==> src/rtl/wb_init_sequencer.sv <==
// Wishbone B4 pipelined master that replays a fixed address/data write table after start_i.
// Optional read-back verify of every write is enabled by defining WB_INIT_SEQ_READBACK_EN.
module wb_init_sequencer #(
  parameter int ENTRIES = 3,
  parameter int ADDR_W  = 32,
  parameter int DATA_W  = 32,
  parameter int TIMEOUT = 15,
  parameter logic [ENTRIES*ADDR_W-1:0] INIT_ADR = '0,
  parameter logic [ENTRIES*DATA_W-1:0] INIT_DAT = '0
) (
  input  logic                         wb_clk_i,
  input  logic                         wb_rst_ni,
  input  logic                         start_i,
  output logic                         wb_cyc_o,
  output logic                         wb_stb_o,
  output logic                         wb_we_o,
  output logic [ADDR_W-1:0]            wb_adr_o,
  output logic [DATA_W-1:0]            wb_dat_o,
  output logic [DATA_W/8-1:0]          wb_sel_o,
  input  logic                         wb_stall_i,
  input  logic                         wb_ack_i,
  input  logic                         wb_err_i,
  input  logic [DATA_W-1:0]            wb_dat_i,
  output logic                         busy_o,
  output logic                         done_o,
  output logic                         error_o,
  output logic [1:0]                   err_code_o,
  output logic [$clog2(ENTRIES+1)-1:0] err_index_o
);
  localparam int IW = $clog2(ENTRIES+1);
  localparam int CW = $clog2(TIMEOUT+1);

  typedef enum logic [2:0] {
    S_IDLE, S_REQ, S_WAIT, S_RB_REQ, S_RB_WAIT, S_DONE, S_ERROR
  } state_t;

  state_t          r_state, w_state_nx;
  logic [IW-1:0]   r_idx, w_idx_nx, r_eidx, w_eidx_nx;
  logic [CW-1:0]   r_cnt, w_cnt_nx;
  logic            r_done, w_done_nx, r_error, w_error_nx;
  logic [1:0]      r_code, w_code_nx, w_fcode;
  logic            w_adv, w_fail, w_last, w_tmo, w_cyc;
  logic [ADDR_W-1:0] w_adr;
  logic [DATA_W-1:0] w_dat;

  assign w_adr  = INIT_ADR[r_idx*ADDR_W +: ADDR_W];
  assign w_dat  = INIT_DAT[r_idx*DATA_W +: DATA_W];
  assign w_last = (r_idx == IW'(ENTRIES-1));
  assign w_tmo  = (r_cnt == CW'(TIMEOUT-1));

  always_comb begin
    w_state_nx = r_state;
    w_idx_nx   = r_idx;
    w_cnt_nx   = r_cnt;
    w_done_nx  = r_done;
    w_error_nx = r_error;
    w_code_nx  = r_code;
    w_eidx_nx  = r_eidx;
    w_adv      = 1'b0;
    w_fail     = 1'b0;
    w_fcode    = 2'd0;
    case (r_state)
      S_IDLE, S_DONE, S_ERROR: if (start_i) begin
        w_state_nx = S_REQ;
        w_idx_nx   = '0;
        w_done_nx  = 1'b0;
        w_error_nx = 1'b0;
        w_code_nx  = 2'd0;
        w_eidx_nx  = '0;
      end
      S_REQ: if (!wb_stall_i) begin
        w_state_nx = S_WAIT;
        w_cnt_nx   = '0;
      end
      S_WAIT: begin
        // err outranks a simultaneous ack
        if (wb_err_i) begin
          w_fail = 1'b1; w_fcode = 2'd1;
        end else if (wb_ack_i) begin
`ifdef WB_INIT_SEQ_READBACK_EN
          w_state_nx = S_RB_REQ;
`else
          w_adv = 1'b1;
`endif
        end else if (w_tmo) begin
          w_fail = 1'b1; w_fcode = 2'd2;
        end else begin
          w_cnt_nx = r_cnt + 1'b1;
        end
      end
`ifdef WB_INIT_SEQ_READBACK_EN
      S_RB_REQ: if (!wb_stall_i) begin
        w_state_nx = S_RB_WAIT;
        w_cnt_nx   = '0;
      end
      S_RB_WAIT: begin
        if (wb_err_i) begin
          w_fail = 1'b1; w_fcode = 2'd1;
        end else if (wb_ack_i) begin
          if (wb_dat_i == w_dat) w_adv = 1'b1;
          else begin
            w_fail = 1'b1; w_fcode = 2'd3;
          end
        end else if (w_tmo) begin
          w_fail = 1'b1; w_fcode = 2'd2;
        end else begin
          w_cnt_nx = r_cnt + 1'b1;
        end
      end
`endif
      default: w_state_nx = S_IDLE;
    endcase
    if (w_adv) begin
      if (w_last) begin
        w_state_nx = S_DONE;
        w_done_nx  = 1'b1;
      end else begin
        w_state_nx = S_REQ;
        w_idx_nx   = r_idx + 1'b1;
      end
    end
    if (w_fail) begin
      w_state_nx = S_ERROR;
      w_error_nx = 1'b1;
      w_code_nx  = w_fcode;
      w_eidx_nx  = r_idx;
    end
  end

  always_ff @(posedge wb_clk_i) begin
    if (!wb_rst_ni) begin
      r_state <= S_IDLE;
      r_idx   <= '0;
      r_cnt   <= '0;
      r_done  <= 1'b0;
      r_error <= 1'b0;
      r_code  <= 2'd0;
      r_eidx  <= '0;
    end else begin
      r_state <= w_state_nx;
      r_idx   <= w_idx_nx;
      r_cnt   <= w_cnt_nx;
      r_done  <= w_done_nx;
      r_error <= w_error_nx;
      r_code  <= w_code_nx;
      r_eidx  <= w_eidx_nx;
    end
  end

`ifdef WB_INIT_SEQ_READBACK_EN
  assign w_cyc    = (r_state == S_REQ) || (r_state == S_WAIT) ||
                    (r_state == S_RB_REQ) || (r_state == S_RB_WAIT);
  assign wb_stb_o = (r_state == S_REQ) || (r_state == S_RB_REQ);
`else
  logic w_unused_dat;
  assign w_unused_dat = ^wb_dat_i;
  assign w_cyc    = (r_state == S_REQ) || (r_state == S_WAIT);
  assign wb_stb_o = (r_state == S_REQ);
`endif

  assign wb_cyc_o    = w_cyc;
  assign busy_o      = w_cyc;
  assign wb_we_o     = (r_state == S_REQ);
  assign wb_adr_o    = w_cyc ? w_adr : '0;
  assign wb_dat_o    = w_cyc ? w_dat : '0;
  assign wb_sel_o    = '1;
  assign done_o      = r_done;
  assign error_o     = r_error;
  assign err_code_o  = r_code;
  assign err_index_o = r_eidx;
endmodule

==> config.mk <==
export PLATFORM = ihp-sg13g2
export DESIGN_NAME = wb_init_sequencer
export DESIGN_NICKNAME = d
export VERILOG_FILES = /design/src/rtl/wb_init_sequencer.sv
export SDC_FILE = /design/constraint.sdc
export NUM_CORES = 1
export LEC_CHECK = 0
export ABC_AREA = 1
export ABC_CLOCK_PERIOD_IN_PS = 1310
export BUFFER_PORTS_ARGS = -buffer_cell sg13g2_buf_2
export CORE_ASPECT_RATIO = 0.75
export CORE_UTILIZATION = 40
export DETAILED_ROUTE_END_ITERATION = 16
export PLACE_DENSITY = 0.82
export SYNTH_ARGS = -nofsm -noshare
export SYNTH_HDL_FRONTEND = slang
export SYNTH_SLANG_ARGS = --single-unit
==> constraint.sdc <==
create_clock -name wb_clk_i -period 1.31 [get_ports wb_clk_i]
set_clock_uncertainty 0.2 [all_clocks]
set_input_delay 0 -clock wb_clk_i [delete_from_list [all_inputs] [get_ports wb_clk_i]]
set_output_delay 0 -clock wb_clk_i [all_outputs]
set_load 0.02 [all_outputs]
==> ihp-sg13g2_excerpts/config.mk <==
# Excerpt of ihp-sg13g2/config.mk
# A value set with ?= is a default, which the design's own settings replace.
export DONT_USE_CELLS += \
sg13g2_lgcp_1 \
sg13g2_sighold \
sg13g2_slgcp_1 \
sg13g2_dfrbp_2
export CORE_MARGIN ?= 17.5
export PLACE_DENSITY ?= 0.65
export MIN_ROUTING_LAYER    ?= Metal2
export MAX_ROUTING_LAYER    ?= Metal5
==> ihp-sg13g2_excerpts/tech.lef <==
# Excerpt of ihp-sg13g2/lef/sg13g2_tech.lef
LAYER Metal2
  TYPE ROUTING ;
  DIRECTION VERTICAL ;
  PITCH 0.48 ;
  WIDTH 0.20 ;
END Metal2
LAYER Metal3
  TYPE ROUTING ;
  DIRECTION HORIZONTAL ;
  PITCH 0.42 ;
  WIDTH 0.20 ;
END Metal3
LAYER Metal4
  TYPE ROUTING ;
  DIRECTION VERTICAL ;
  PITCH 0.48 ;
  WIDTH 0.20 ;
END Metal4
LAYER Metal5
  TYPE ROUTING ;
  DIRECTION HORIZONTAL ;
  PITCH 0.42 ;
  WIDTH 0.20 ;
END Metal5
# Excerpt of ihp-sg13g2/lef/sg13g2_stdcell.lef
SITE CoreSite
  CLASS CORE ;
  SIZE 0.48 BY 3.78 ;
END CoreSite
==> ihp-sg13g2_excerpts/setRC.tcl <==
# Excerpt of ihp-sg13g2/setRC.tcl
# Resistance in kohm and capacitance in pF, per um of wire. Final timing uses extracted values instead.
set_layer_rc -layer Metal2 -resistance 2.53519E-03 -capacitance 1.69121E-04
set_layer_rc -layer Metal3 -resistance 1.54329E-03 -capacitance 1.82832E-04
set_layer_rc -layer Metal4 -resistance 6.31424E-04 -capacitance 1.66454E-04
set_layer_rc -layer Metal5 -resistance 6.84051E-04 -capacitance 8.57431E-05
set_wire_rc -signal -resistance 2.07259E-03 -capacitance 1.73072E-04
set_wire_rc -clock -resistance 2.48603E-03 -capacitance 1.44812E-04
==> ihp-sg13g2_excerpts/cells.lib <==
/* An excerpt, not the whole library; the values are those that the flow read. It holds, for a
   selection of cell families, the type with the most total area after synthesis of run 1. It also
   covers part of the worst setup path after synthesis of run 1. Some of that path's arcs have their
   delay table, in full. The other tables are samples, cut to their first index points. Other cells,
   attributes and tables are omitted. */
/* ihp-sg13g2/lib/sg13g2_stdcell_typ_1p20V_25C.lib */
library (sg13g2_stdcell_typ_1p20V_25C) {
  delay_model : table_lookup;
  capacitive_load_unit (1,pf);
  leakage_power_unit : "1pW";
  time_unit : "1ns";
  voltage_unit : "1V";
  nom_temperature : 25;
  nom_voltage : 1.2;
  operating_conditions (sg13g2_stdcell_typ_1p20V_25C) {
    process : 1;
    temperature : 25;
    voltage : 1.2;
  }
  power_lut_template (POWER_7x7ds1) {
    variable_1 : input_transition_time;
    variable_2 : total_output_net_capacitance;
  }
  lu_table_template (TIMING_DELAY_7x7ds1) {
    variable_1 : input_net_transition;
    variable_2 : total_output_net_capacitance;
  }
  power_lut_template (passive_POWER_7x1ds1) {
    variable_1 : input_transition_time;
  }
  cell (sg13g2_a21oi_1) {
    area : 9.072;
    cell_leakage_power : 114.477;
    pin (Y) {
      direction : "output";
      function : "!((A1*A2)+B1)";
      max_capacitance : 0.3;
    }
    pin (A1) {
      direction : "input";
      capacitance : 0.00301392;
    }
    pin (A2) {
      direction : "input";
      capacitance : 0.00304949;
    }
    pin (B1) {
      direction : "input";
      capacitance : 0.00287829;
    }
  }
  cell (sg13g2_buf_1) {
    area : 7.2576;
    cell_leakage_power : 110.317;
    pin (X) {
      direction : "output";
      function : "A";
      max_capacitance : 0.3;
      internal_power () {
        related_pin : "A";
        rise_power (POWER_7x7ds1) {
          index_1 ("0.0186, 0.0966, 0.174");
          index_2 ("0.001, 0.0234, 0.039");
          values ( \
            "0.00571442, 0.00612442, 0.00611389", \
            "0.00544305, 0.00577911, 0.00585591", \
            "0.00548104, 0.00572757, 0.00573619" \
          );
        }
      }
    }
    pin (A) {
      direction : "input";
      capacitance : 0.00226339;
    }
  }
  cell (sg13g2_dfrbpq_1) {
    area : 48.9888;
    cell_leakage_power : 510.516;
    pin (Q) {
      direction : "output";
      function : "IQ";
      max_capacitance : 0.3;
      timing () {
        related_pin : "CLK";
        timing_sense : non_unate;
        timing_type : rising_edge;
        cell_rise (TIMING_DELAY_7x7ds1) {
          index_1 ("0.0186, 0.0966, 0.174, 0.3294, 0.6408, 1.263, 2.5074");
          index_2 ("0.001, 0.0234, 0.039, 0.0648, 0.108, 0.18, 0.3");
          values ( \
            "0.156312, 0.221556, 0.264872, 0.336742, 0.456284, 0.655461, 0.98727", \
            "0.193883, 0.259702, 0.303134, 0.374646, 0.494267, 0.693571, 1.02603", \
            "0.219552, 0.28525, 0.328671, 0.400172, 0.519756, 0.718981, 1.05283", \
            "0.258003, 0.323679, 0.367198, 0.438686, 0.558207, 0.75734, 1.0894", \
            "0.313349, 0.378983, 0.422406, 0.494019, 0.613563, 0.812697, 1.14462", \
            "0.389671, 0.455303, 0.498808, 0.570266, 0.689911, 0.889149, 1.22102", \
            "0.492522, 0.55849, 0.601935, 0.673454, 0.793027, 0.992345, 1.32417" \
          );
        }
      }
    }
    pin (CLK) {
      direction : "input";
      capacitance : 0.00276968;
      internal_power () {
        rise_power (passive_POWER_7x1ds1) {
          index_1 ("0.0186, 0.0966, 0.174");
          values ( \
            "0.0110468, 0.0106605, 0.0106869" \
          );
        }
      }
    }
    pin (D) {
      direction : "input";
      capacitance : 0.00141962;
    }
    pin (RESET_B) {
      direction : "input";
      capacitance : 0.00508666;
    }
    ff (IQ,IQN) {
      clear : "RESET_B'";
      clocked_on : "CLK";
      next_state : "D";
    }
  }
  cell (sg13g2_nand2_1) {
    area : 7.2576;
    cell_leakage_power : 81.2456;
    pin (Y) {
      direction : "output";
      function : "!(A*B)";
      max_capacitance : 0.3;
    }
    pin (A) {
      direction : "input";
      capacitance : 0.00288593;
    }
    pin (B) {
      direction : "input";
      capacitance : 0.00297812;
    }
  }
  cell (sg13g2_nor2_1) {
    area : 7.2576;
    cell_leakage_power : 82.9235;
    pin (Y) {
      direction : "output";
      function : "!(A+B)";
      max_capacitance : 0.3;
      timing () {
        related_pin : "B";
        timing_sense : negative_unate;
        timing_type : combinational;
        cell_fall (TIMING_DELAY_7x7ds1) {
          index_1 ("0.0186, 0.0966, 0.174, 0.3294, 0.6408, 1.263, 2.5074");
          index_2 ("0.001, 0.0234, 0.039, 0.0648, 0.108, 0.18, 0.3");
          values ( \
            "0.0219387, 0.0737406, 0.108211, 0.165142, 0.260506, 0.419373, 0.68405", \
            "0.0431965, 0.119781, 0.157191, 0.215366, 0.310773, 0.469518, 0.734276", \
            "0.0545436, 0.154157, 0.198188, 0.261703, 0.359724, 0.518755, 0.783124", \
            "0.0688692, 0.205559, 0.262306, 0.339533, 0.449556, 0.615191, 0.880689", \
            "0.0873237, 0.280785, 0.358076, 0.459941, 0.597672, 0.790102, 1.0737", \
            "0.10902, 0.384406, 0.495475, 0.63532, 0.822689, 1.06863, 1.40788", \
            "0.131103, 0.515321, 0.67762, 0.882984, 1.14255, 1.48329, 1.92656" \
          );
        }
      }
    }
    pin (A) {
      direction : "input";
      capacitance : 0.00304068;
    }
    pin (B) {
      direction : "input";
      capacitance : 0.00291906;
    }
  }
}
# [Use of the excerpt's cells after synthesis of run 1]
[synth_cell_usage] cell_type="dfrbpq_1" count=15 area_um2=734.8
[synth_cell_usage] cell_type="buf_1" count=71 area_um2=515.3
[synth_cell_usage] cell_type="nand2_1" count=23 area_um2=166.9
[synth_cell_usage] cell_type="a21oi_1" count=13 area_um2=117.9
[synth_cell_usage] cell_type="nor2_1" count=12 area_um2=87.1
[synth_cell_usage] cell_type="types not in the excerpt (15)" count=51 area_um2=464.4
[synth_cell_usage] cell_type="total" count=185 area_um2=2086.5

# [Worst setup path after synthesis of run 1, arc by arc]
# Ideal clock, no wire load.
[synth_launch] kind="reg-to-reg" launch_clk_at_ns=0.0000
[synth_path_arcs] cell_type="dfrbpq_1" arc="CLK -> Q" edges="rise -> rise" in_slew_ns=0.0000 fanout=4 load_pF=0.0172 arc_delay_ns=0.1946 out_arrival_ns=0.1946
[synth_path_arcs] cell_type="inv_1" arc="A -> Y" edges="rise -> fall" in_slew_ns=0.0795 fanout=3 load_pF=0.0112 arc_delay_ns=0.0685 out_arrival_ns=0.2631
[synth_path_arcs] cell_type="nor3_2" arc="C -> Y" edges="fall -> rise" in_slew_ns=0.0512 fanout=5 load_pF=0.0305 arc_delay_ns=0.1909 out_arrival_ns=0.4540
[synth_path_arcs] cell_type="nand2b_2" arc="A_N -> Y" edges="rise -> rise" in_slew_ns=0.2244 fanout=1 load_pF=0.0029 arc_delay_ns=0.1494 out_arrival_ns=0.6035
[synth_path_arcs] cell_type="nand3_1" arc="A -> Y" edges="rise -> fall" in_slew_ns=0.0326 fanout=5 load_pF=0.0175 arc_delay_ns=0.1506 out_arrival_ns=0.7541
[synth_path_arcs] cell_type="inv_2" arc="A -> Y" edges="fall -> rise" in_slew_ns=0.1666 fanout=4 load_pF=0.0119 arc_delay_ns=0.0683 out_arrival_ns=0.8224
[synth_path_arcs] cell_type="nor2_1" arc="B -> Y" edges="rise -> fall" in_slew_ns=0.0560 fanout=1 load_pF=0.0058 arc_delay_ns=0.0457 out_arrival_ns=0.8680
[synth_path_arcs] cell_type="nor3_2" arc="B -> Y" edges="fall -> rise" in_slew_ns=0.0363 fanout=1 load_pF=0.0014 arc_delay_ns=0.0721 out_arrival_ns=0.9401
[synth_path_end] arrival_ns=0.9401 required_ns=0.9832 slack_ns=0.0431

==> flow_metrics.py, run 1 <==
metrics = {
    "status": {
        "status": "finished clean",
    },
    "critical_path": {
        "critPathTopFamily": "simple AND/OR/NAND/NOR gates",
        "ff2ff_path_depth": 7,
        "critical_path_class": "flop to flop",
        "r2r_slack_ns": 0.02,
        "crit_path_end_kind": "flop",
        "crit_path_start_kind": "flop",
        "r2r-end": "r_cnt[1]",
        "r2r_start": "r_state[1]",
        "path_cells": "inv_2 > nor3_2 > nand2_2 > nand2b_2 > nand3_1 > o21ai_1 > nor2_2",
        "cp.required_ns": 1.17,
        "critPathArrivalTime_ns": 1.16,
        "slowest_delay_ns": 0.21,
        "crit_fanout": 5,
        "slowest_stage": "dfrbpq_2",
        "cp-startpoint": "r_state[1]",
        "cp_num_buf_inv": 1,
    },
    "routing": {
        "wl_metal4_um": 63,
        "post_drt_wl_per_cell_um": 18.8,
        "firstDrtPassIters": 4,
        "routed_via_density": 3.96,
        "drc": 0,
        "wl_metal2_um": 2740,
        "totalWireLength_um": 4510,
        "vias": 950,
        "drtIter0Drc": 39,
        "wl_metal3_um": 1710,
        "ant_nets": 0,
    },
    "logic_synthesis": {
        "synth_area_leaders": "dfrbpq_1 35%, buf_1 25%, nand2_1 8.0%",
        "synth_cell_types": 20,
        "ys_warn_count": 1,
        "synth_seq_cells": 15,
        "yosys.area.top_type": "dfrbpq_1",
        "avgSynthCellArea_um2": 11.3,
        "ys_seq_area_frac": 0.352,
        "synth_top_area_frac": 0.352,
        "syn_inst": 185,
        "syn_area_um2": 2090,
    },
    "power": {
        "p_sw_frac": 0.337,
        "irDropWorstVdd_mv": 4.99,
        "power_frac_comb": 0.388,
        "p_per_area_nw_per_um2": 624,
        "power_frac_clock": 0.151,
        "leakage_nw": 154,
        "power.total_mw": 1.64,
        "seqPwrFrac": 0.461,
        "p_int_mw": 1.09,
        "p_sw_mw": 0.554,
    },
    "hold_path": {
        "min_path_cells": 2,
        "hold_class": "flop to flop",
        "min_to": "r_cnt[2]",
        "min_from": "r_cnt[2]",
    },
    "placement": {
        "dp.final_hpwl_um": 3710,
        "gp_congestion": 0.539,
        "dp_slack_ns": 0.0240,
        "numPortBuffers": 15,
    },
    "flow_run": {
        "maxCapViolCount": 0,
    },
    "die": {
        "ios": 116,
        "num_rows": 16,
        "dieHeight_um": 97.6,
        "core_um2": 5020,
        "die_w_um": 118,
        "tap_cells": 0,
        "start_util": 0.415,
        "die_area_um2": 11500,
    },
    "timing": {
        "hold-worst-slack_ns": 0.0968,
        "post-route-period-util": 0.988,
        "finalWorstSetupSlack_ns": 0.0156,
        "drv_slew": 0,
        "hold_viol_final": 0,
        "grt_setup_unrepaired": "yes",
        "drv_fanout": 0,
        "final.min_clock_period_ns": 1.29,
        "finalSetupViolations": 0,
        "timing.fmax_ghz": 0.773,
        "max_slew_margin": 0.912,
        "worst_slew_pin_slew_ns": 0.220,
    },
    "grt": {
        "grt_pass1_vias": 997,
        "grt_max_degree": 9,
        "antenna_found_initial": 0,
        "grt_overflow": 0,
        "grt_pass1_wl_um": 6650,
        "grt_usage": 0.0533,
    },
    "finish": {
        "final_common_cell": "tielo",
        "areaGrowthSynthToFinish_pct": 26.3,
        "nNetsFinal": 279,
        "mostFrequentLayoutCells": "64 x tielo, 21 x nand2_1, 19 x tiehi",
        "num_antenna_cells": 0,
        "fillers": 317,
        "layout-drive-gt1-share": 0.171,
    },
    "cts": {
        "cts_tree": "done",
        "worstSkewPairLatency_ns": 0.18,
        "path_clk_slew_ns": 0.04,
        "clockRootBuffer": "buf_4",
        "cts_buffers": 5,
        "cts_buffer_depth": 2,
        "clock_sinks": 15,
        "cts_htree_levels": 2,
    },
}
==> timing repair <==
action,4_1_cts,5_1_grt
endpoints found under the setup margin,0,15
endpoints found under the hold margin,11,0
setup buffers,0,12
hold buffers,5,0
resized for setup,0,12
==> cell type report <==
type / count / area [µm²] / area share
tie cells: 83 / 602 / 0.229
clock inverters: 1 / 5.44 / 0.00207
repair buffers: 39 / 367 / 0.139
multi-input cells: 85 / 777 / 0.295
inverters: 12 / 72.6 / 0.0275
flip-flops and latches: 15 / 738 / 0.280
clock buffers: 5 / 72.6 / 0.0275
==> worst max path at each step <==
stage	slack, ns	depth (start not counted)	end
floorplan	0.04	7	r_cnt[0]
global placement	0.04	8	r_cnt[0]
detailed placement	0.02	7	err_code_o[1]
CTS	0.001	7	err_code_o[1]
global route	-0.1	7	r_cnt[1]
finish	0.02	7	r_cnt[1]
==> synth_stat cells <==
| library cell | number |
|---|---|
| a21oi_1 | 13 |
| a22oi_1 | 1 |
| buf_1 | 71 |
| dfrbpq_1 | 15 |
| inv_1 | 10 |
| inv_2 | 2 |
| nand2_1 | 23 |
| nand2_2 | 1 |
| nand2b_1 | 2 |
| nand2b_2 | 1 |
| nand3_1 | 13 |
| nand4_1 | 1 |
| nor2_1 | 12 |
| nor2b_1 | 6 |
| nor3_1 | 1 |
| nor3_2 | 4 |
| o21ai_1 | 6 |
| tiehi | 1 |
| tielo | 1 |
| xnor2_1 | 1 |
==> power groups by stage <==
stage	sequential, mW	clock, mW	combinational [mW]
global route	0.763	0.273	0.720
CTS	0.752	0.257	0.555
finish	0.758	0.249	0.638
global placement	0.758	0	0.537
detailed placement	0.759	0	0.543
floorplan	0.757	0	0.447
==> tightest hold or removal path: stages, from the launching register on <==
cell and delay, ns:
dfrbpq_1 0.18, a21oi_1 0.05, nor2_1 0.03
==> registers in the layout, indices dropped and copies added, names as in the netlist <==
register	cells
r_cnt	4
err_code_o	2
err_index_o	2
error_o	1
done_o	1
r_state	3
r_idx	2
==> stage by stage <==
step	utilization	area, µm²	setup TNS, ns	cells
after floorplan	-	2670	0	266
after global placement	0.467	2350	0	217
final	0.525	2630	0	240
after global routing	0.525	2630	-0.413	240
after CTS	0.499	2510	0	228
after detailed placement	0.467	2350	0	217
==> per-layer routing <==
layer	part of all wire	track usage	vias up
Metal1	-	-	557
Metal2	0.61	0.144	380
Metal3	0.38	0.0784	13
Metal4	0.014	0	0
Metal5	0	0	-
==> kinds of logic (layout without fill, tap and decap cells) <==
| group | Yosys count | in the layout | share of synthesized area |
|---|---|---|---|
| simple gates | 64 | 64 | 0.266 |
| flops | 15 | 15 | 0.352 |
| xor+xnor | 1 | 1 | 0.00696 |
| buf+inv | 83 | 57 | 0.280 |
| other cells | 2 | 83 | 0.00696 |
| compound gates | 20 | 20 | 0.0878 |
Power figures use the tool's default switching activity.
==> inputs of run 2 (changes only) <==
--- a/config.mk
+++ b/config.mk
@@ -6,7 +6,7 @@
 export NUM_CORES = 1
 export LEC_CHECK = 0
 export ABC_AREA = 1
-export ABC_CLOCK_PERIOD_IN_PS = 1310
+export ABC_CLOCK_PERIOD_IN_PS = 1470
 export BUFFER_PORTS_ARGS = -buffer_cell sg13g2_buf_2
 export CORE_ASPECT_RATIO = 0.75
 export CORE_UTILIZATION = 40
==> constraint.sdc (replaced) <==
create_clock -name wb_clk_i -period 1.47 [get_ports wb_clk_i]
set_clock_uncertainty 0.2 [all_clocks]
set_input_delay 0 -clock wb_clk_i [delete_from_list [all_inputs] [get_ports wb_clk_i]]
set_output_delay 0 -clock wb_clk_i [all_outputs]
set_load 0.01 [all_outputs]
==> flow_metrics.py, run 2 (synthesis results as in run 1) <==
metrics = {
    "grt": {
        "grt_max_degree": 9,
        "grt_overflow": 0,
        "grt_pass1_vias": 913,
        "grt_usage": 0.0525,
        "grt_pass1_wl_um": 6420,
        "antenna_found_initial": 0,
    },
    "die": {
        "ios": 116,
        "start_util": 0.415,
        "die_w_um": 118,
        "dieHeight_um": 97.6,
        "core_um2": 5020,
        "num_rows": 16,
        "die_area_um2": 11500,
        "tap_cells": 0,
    },
    "routing": {
        "drc": 0,
        "routed_via_density": 4.06,
        "wl_metal4_um": 43,
        "vias": 922,
        "drtIter0Drc": 42,
        "ant_nets": 0,
        "post_drt_wl_per_cell_um": 19.2,
        "firstDrtPassIters": 4,
        "wl_metal3_um": 1700,
        "topRoutingLayerUsed": "Metal4",
        "totalWireLength_um": 4360,
        "wl_metal2_um": 2620,
    },
    "finish": {
        "reg_top3": "r_cnt (4), r_state (3)",
        "mostFrequentLayoutCells": "64 x tielo, 23 x nand2_1, 19 x tiehi",
        "areaGrowthSynthToFinish_pct": 20.1,
        "nNetsFinal": 266,
        "multiInputGateArea_um2": 753,
        "layout-drive-gt1-share": 0.128,
        "post-route-util": 0.499,
        "top_register": "r_cnt",
        "seqCellArea_um2": 735,
        "num_antenna_cells": 0,
        "largest_register_ffs": 4,
        "final_common_cell": "tielo",
        "fillers": 327,
    },
    "timing": {
        "max_slew_margin": 0.902,
        "finalSetupViolations": 0,
        "worst_slew_pin_slew_ns": 0.247,
        "hold-worst-slack_ns": 0.0887,
        "post-route-period-util": 0.893,
        "hold_viol_final": 0,
        "grt_setup_unrepaired": "no",
        "timing.fmax_ghz": 0.762,
        "drv_slew": 0,
        "final.min_clock_period_ns": 1.31,
        "setup_tns_ns": 0,
        "drv_fanout": 0,
    },
    "critical_path": {
        "r2r_start": "r_state[1]",
        "r2r-end": "err_code_o[0]",
        "ff2ff_path_depth": 7,
        "critPathArrivalTime_ns": 1.17,
        "critical_path_class": "flop to flop",
        "crit_path_end_kind": "flop",
        "crit_fanout": 6,
        "crit_path_start_kind": "flop",
        "cp.required_ns": 1.33,
        "cp-startpoint": "r_state[1]",
        "critical_path.endpoint": "err_code_o[0]",
        "r2r_slack_ns": 0.16,
    },
    "power": {
        "irDropWorstVdd_mv": 3.74,
        "power.total_mw": 1.34,
        "leakage_nw": 161,
        "p_per_area_nw_per_um2": 535,
    },
    "cts": {
        "cts_buffers": 5,
        "cts_resized": 0,
        "worstSkewPairLatency_ns": 0.18,
        "cts_tree": "done",
        "path_clk_slew_ns": 0.03,
        "clockRootBuffer": "buf_4",
        "clock_sinks": 15,
        "cts_htree_levels": 2,
        "cts_buffer_depth": 2,
    },
    "placement": {
        "dp.final_hpwl_um": 3700,
        "numPortBuffers": 15,
        "gp_congestion": 0.539,
    },
    "hold_path": {
        "hold_class": "flop to flop",
    },
    "status": {
        "status": "finished clean",
    },
    "flow_run": {
        "maxCapViolCount": 0,
    },
}
-- run 2: report_power, final --
group	internal [mW]	switching (mW)
sequential	0.632	0.0379
combinational	0.172	0.282
clock	0.126	0.0918
-- run 2: area by class of cell --
type | instances | area share
clock inverter | 1 | 0.00217
multi-input combinational | 85 | 0.301
inverter | 12 | 0.0275
tie | 83 | 0.240
clock buffer | 5 | 0.0290
sequential | 15 | 0.293
timing repair buffer | 26 | 0.107
-- run 2: how the worst min path moves through the flow --
| stage | depth (start not counted) | end | startpoint | slack [ns] |
|---|---|---|---|---|
| after floorplan | 2 | r_state[1] | wb_rst_ni | -0.11 |
| after global placement | 3 | r_state[1] | wb_rst_ni | 0.01 |
| after detailed placement | 3 | r_state[2] | wb_rst_ni | 0.01 |
| after CTS | 2 | r_cnt[2] | r_cnt[2] | 0.09 |
| after global routing | 2 | r_cnt[2] | r_cnt[2] | 0.1 |
| final | 2 | r_cnt[2] | r_cnt[2] | 0.09 |
-- run 2: repair_timing --
action	4_1_cts	5_1_grt
hold buffers	5	0
endpoints found under the hold margin	12	0
endpoints found under the setup margin	0	2
setup buffers	0	1
-- run 2: worst max-delay path, cell delays in order (launching register included) --
cell and delay, ns:
dfrbpq_1 0.24, inv_2 0.06, nor3_2 0.14, nand3_1 0.18
nor2b_1 0.11, nor2b_1 0.13, nand3_1 0.06, a21oi_1 0.07
-- run 2: metal layers --
layer   GRT usage  vias up
Metal5          0        -
Metal4          0        0
Metal3     0.0781       14
Metal2      0.141      377
Metal1          -      531
-- run 2: through the flow --
step / worst slack (ns) / std cells / cell area (µm²)
6_report: 0.158 / 227 / 2510
5_1_grt: 0.0288 / 227 / 2510
4_1_cts: 0.100 / 226 / 2490
3_5_place_dp: 0.124 / 215 / 2330
3_3_place_gp: 0.139 / 215 / 2330
2_1_floorplan: 0.266 / 266 / 2670
==> inputs of run 3 (changes only) <==
--- a/config.mk
+++ b/config.mk
@@ -6,7 +6,7 @@
 export NUM_CORES = 1
 export LEC_CHECK = 0
 export ABC_AREA = 1
-export ABC_CLOCK_PERIOD_IN_PS = 1470
+export ABC_CLOCK_PERIOD_IN_PS = 1300
 export BUFFER_PORTS_ARGS = -buffer_cell sg13g2_buf_2
 export CORE_ASPECT_RATIO = 0.75
 export CORE_UTILIZATION = 40
==> constraint.sdc (replaced) <==
create_clock -name wb_clk_i -period 1.3 [get_ports wb_clk_i]
set_clock_uncertainty 0.2 [all_clocks]
set_input_delay 0 -clock wb_clk_i [delete_from_list [all_inputs] [get_ports wb_clk_i]]
set_output_delay 0 -clock wb_clk_i [all_outputs]
set_load 0.01 [all_outputs]
==> flow_metrics.py, run 3 (synthesis results as in run 1) <==
metrics = {
    "status": {
        "status": "finished clean",
    },
    "critical_path": {
        "crit_path_start_kind": "flop",
        "critPathArrivalTime_ns": 1.06,
        "slowest_delay_ns": 0.20,
        "cpMostUsedCell": "nor3_2",
        "crit_fanout": 5,
        "critical_path_class": "flop to flop",
        "slowest_stage": "dfrbpq_2",
        "cp_num_buf_inv": 4,
        "cp.required_ns": 1.15,
        "crit_path_end_kind": "flop",
        "path_cells": "inv_2 > nor3_2 > buf_1 > nand2_2 > nand2b_2 > nand3_1 > buf_4 > inv_4 > nor2_1 > nor3_2",
        "critPathTopFamily": "simple AND/OR/NAND/NOR gates",
    },
    "die": {
        "core_um2": 5020,
        "die_area_um2": 11500,
        "num_rows": 16,
        "ios": 116,
        "start_util": 0.415,
        "dieHeight_um": 97.6,
        "tap_cells": 0,
        "die_w_um": 118,
    },
    "finish": {
        "nNetsFinal": 276,
        "multiInputGateArea_um2": 778,
        "num_antenna_cells": 0,
        "mostFrequentLayoutCells": "64 x tielo, 19 x nand2_1, 19 x tiehi",
        "post-route-util": 0.522,
        "largest_register_ffs": 4,
        "final_common_cell": "tielo",
        "top_register": "r_cnt",
        "fin_area_um2": 2620,
        "fillers": 324,
        "areaGrowthSynthToFinish_pct": 25.7,
        "seqCellArea_um2": 740,
        "layout-drive-gt1-share": 0.173,
        "reg_top3": "r_cnt (4), r_state (3)",
    },
    "placement": {
        "dp_slack_ns": -0.0135,
        "numPortBuffers": 15,
        "gp_congestion": 0.539,
        "placed_area_um2": 2360,
        "dp.final_hpwl_um": 3670,
    },
    "timing": {
        "hold-worst-slack_ns": 0.104,
        "timing.fmax_ghz": 0.827,
        "finalWorstSetupSlack_ns": 0.0908,
        "hold_viol_final": 0,
        "max_slew_margin": 0.936,
        "grt_setup_unrepaired": "yes",
        "setup_tns_ns": 0,
        "drv_slew": 0,
        "final.min_clock_period_ns": 1.21,
        "finalSetupViolations": 0,
        "drv_fanout": 0,
        "post-route-period-util": 0.930,
        "worst_slew_pin_slew_ns": 0.161,
    },
    "grt": {
        "grt_overflow": 0,
        "grtUsagemetal3": 0.0765,
        "grt_pass1_vias": 967,
        "antenna_found_initial": 0,
        "use_metal4": 0,
        "grt_usage": 0.0515,
        "busiest_layer": "Metal2",
        "use_metal2": 0.138,
        "grt_max_degree": 9,
        "grt_pass1_wl_um": 6400,
    },
    "hold_path": {
        "hold_class": "flop to flop",
    },
    "power": {
        "leakage_nw": 155,
        "p_per_area_nw_per_um2": 603,
        "irDropWorstVdd_mv": 3.58,
    },
    "cts": {
        "cts_tree": "done",
        "clock_sinks": 15,
        "cts_htree_levels": 2,
        "path_clk_slew_ns": 0.04,
        "worstSkewPairLatency_ns": 0.18,
        "cts_buffers": 5,
        "clockRootBuffer": "buf_4",
        "cts_buffer_depth": 2,
    },
    "routing": {
        "vias": 943,
        "routed_via_density": 3.98,
        "totalWireLength_um": 4360,
        "firstDrtPassIters": 4,
        "ant_nets": 0,
        "drtIter0Drc": 52,
        "post_drt_wl_per_cell_um": 18.4,
        "drc": 0,
    },
    "flow_run": {
        "maxCapViolCount": 0,
    },
}
-- run 3: changes by cell type in the layout (fill, tap and decap cells not counted), moves of 3 or more --
cell,previous run,this run
dfrbpq_2,0,3
buf_1,5,13
dfrbpq_1,15,12
nand2_2,1,5
nand2_1,23,19
-- run 3: layout make-up --
class	instances	share of cell area
tie cells	83	0.230
inverters	12	0.0284
repair buffers	36	0.133
clock inverters	1	0.00207
clock buffers	5	0.0277
multi-input cells	85	0.297
flip-flops and latches	15	0.282
-- run 3: metal layers --
| layer | vias up | share of wire | wire [µm] |
|---|---|---|---|
| Metal4 | 0 | 0.0083 | 36 |
| Metal2 | 387 | 0.60 | 2620 |
| Metal1 | 547 | - | - |
| Metal5 | - | 0 | 0 |
| Metal3 | 9 | 0.39 | 1700 |
-- run 3: stage by stage --
step	cells	total power, mW
6_report	237	1.58
5_1_grt	237	1.68
4_1_cts	230	1.54
3_5_place_dp	218	1.26
3_3_place_gp	218	1.25
2_1_floorplan	266	1.15
-- run 3: tightest hold or removal path, cell delays in order, from the launching register on --
cell	delay (ns)
dfrbpq_1	0.18
nand2_1	0.04
a21oi_1	0.05
-- run 3: path summary, 6_finish.rpt --
check,startpoint,endpoint,slack [ns],cells after the start
max,r_state[1],r_cnt[0],0.09,10
min,error_o,error_o,0.10,2
max reg2reg,r_state[1],r_cnt[0],0.09,10
min reg2reg,error_o,error_o,0.10,2
-- run 3: timing repair --
| action | 4_1_cts | 5_1_grt |
|---|---|---|
| pin swaps | 1 | 9 |
| setup buffers | 1 | 7 |
| endpoints found under the hold margin | 14 | 0 |
| endpoints found under the setup margin | 6 | 15 |
| hold buffers | 5 | 0 |
| resized for setup | 0 | 12 |
-- run 3: where the power goes --
group / internal [mW] / switching [mW]
logic: 0.235 / 0.335
clock network: 0.143 / 0.110
registers: 0.721 / 0.0381
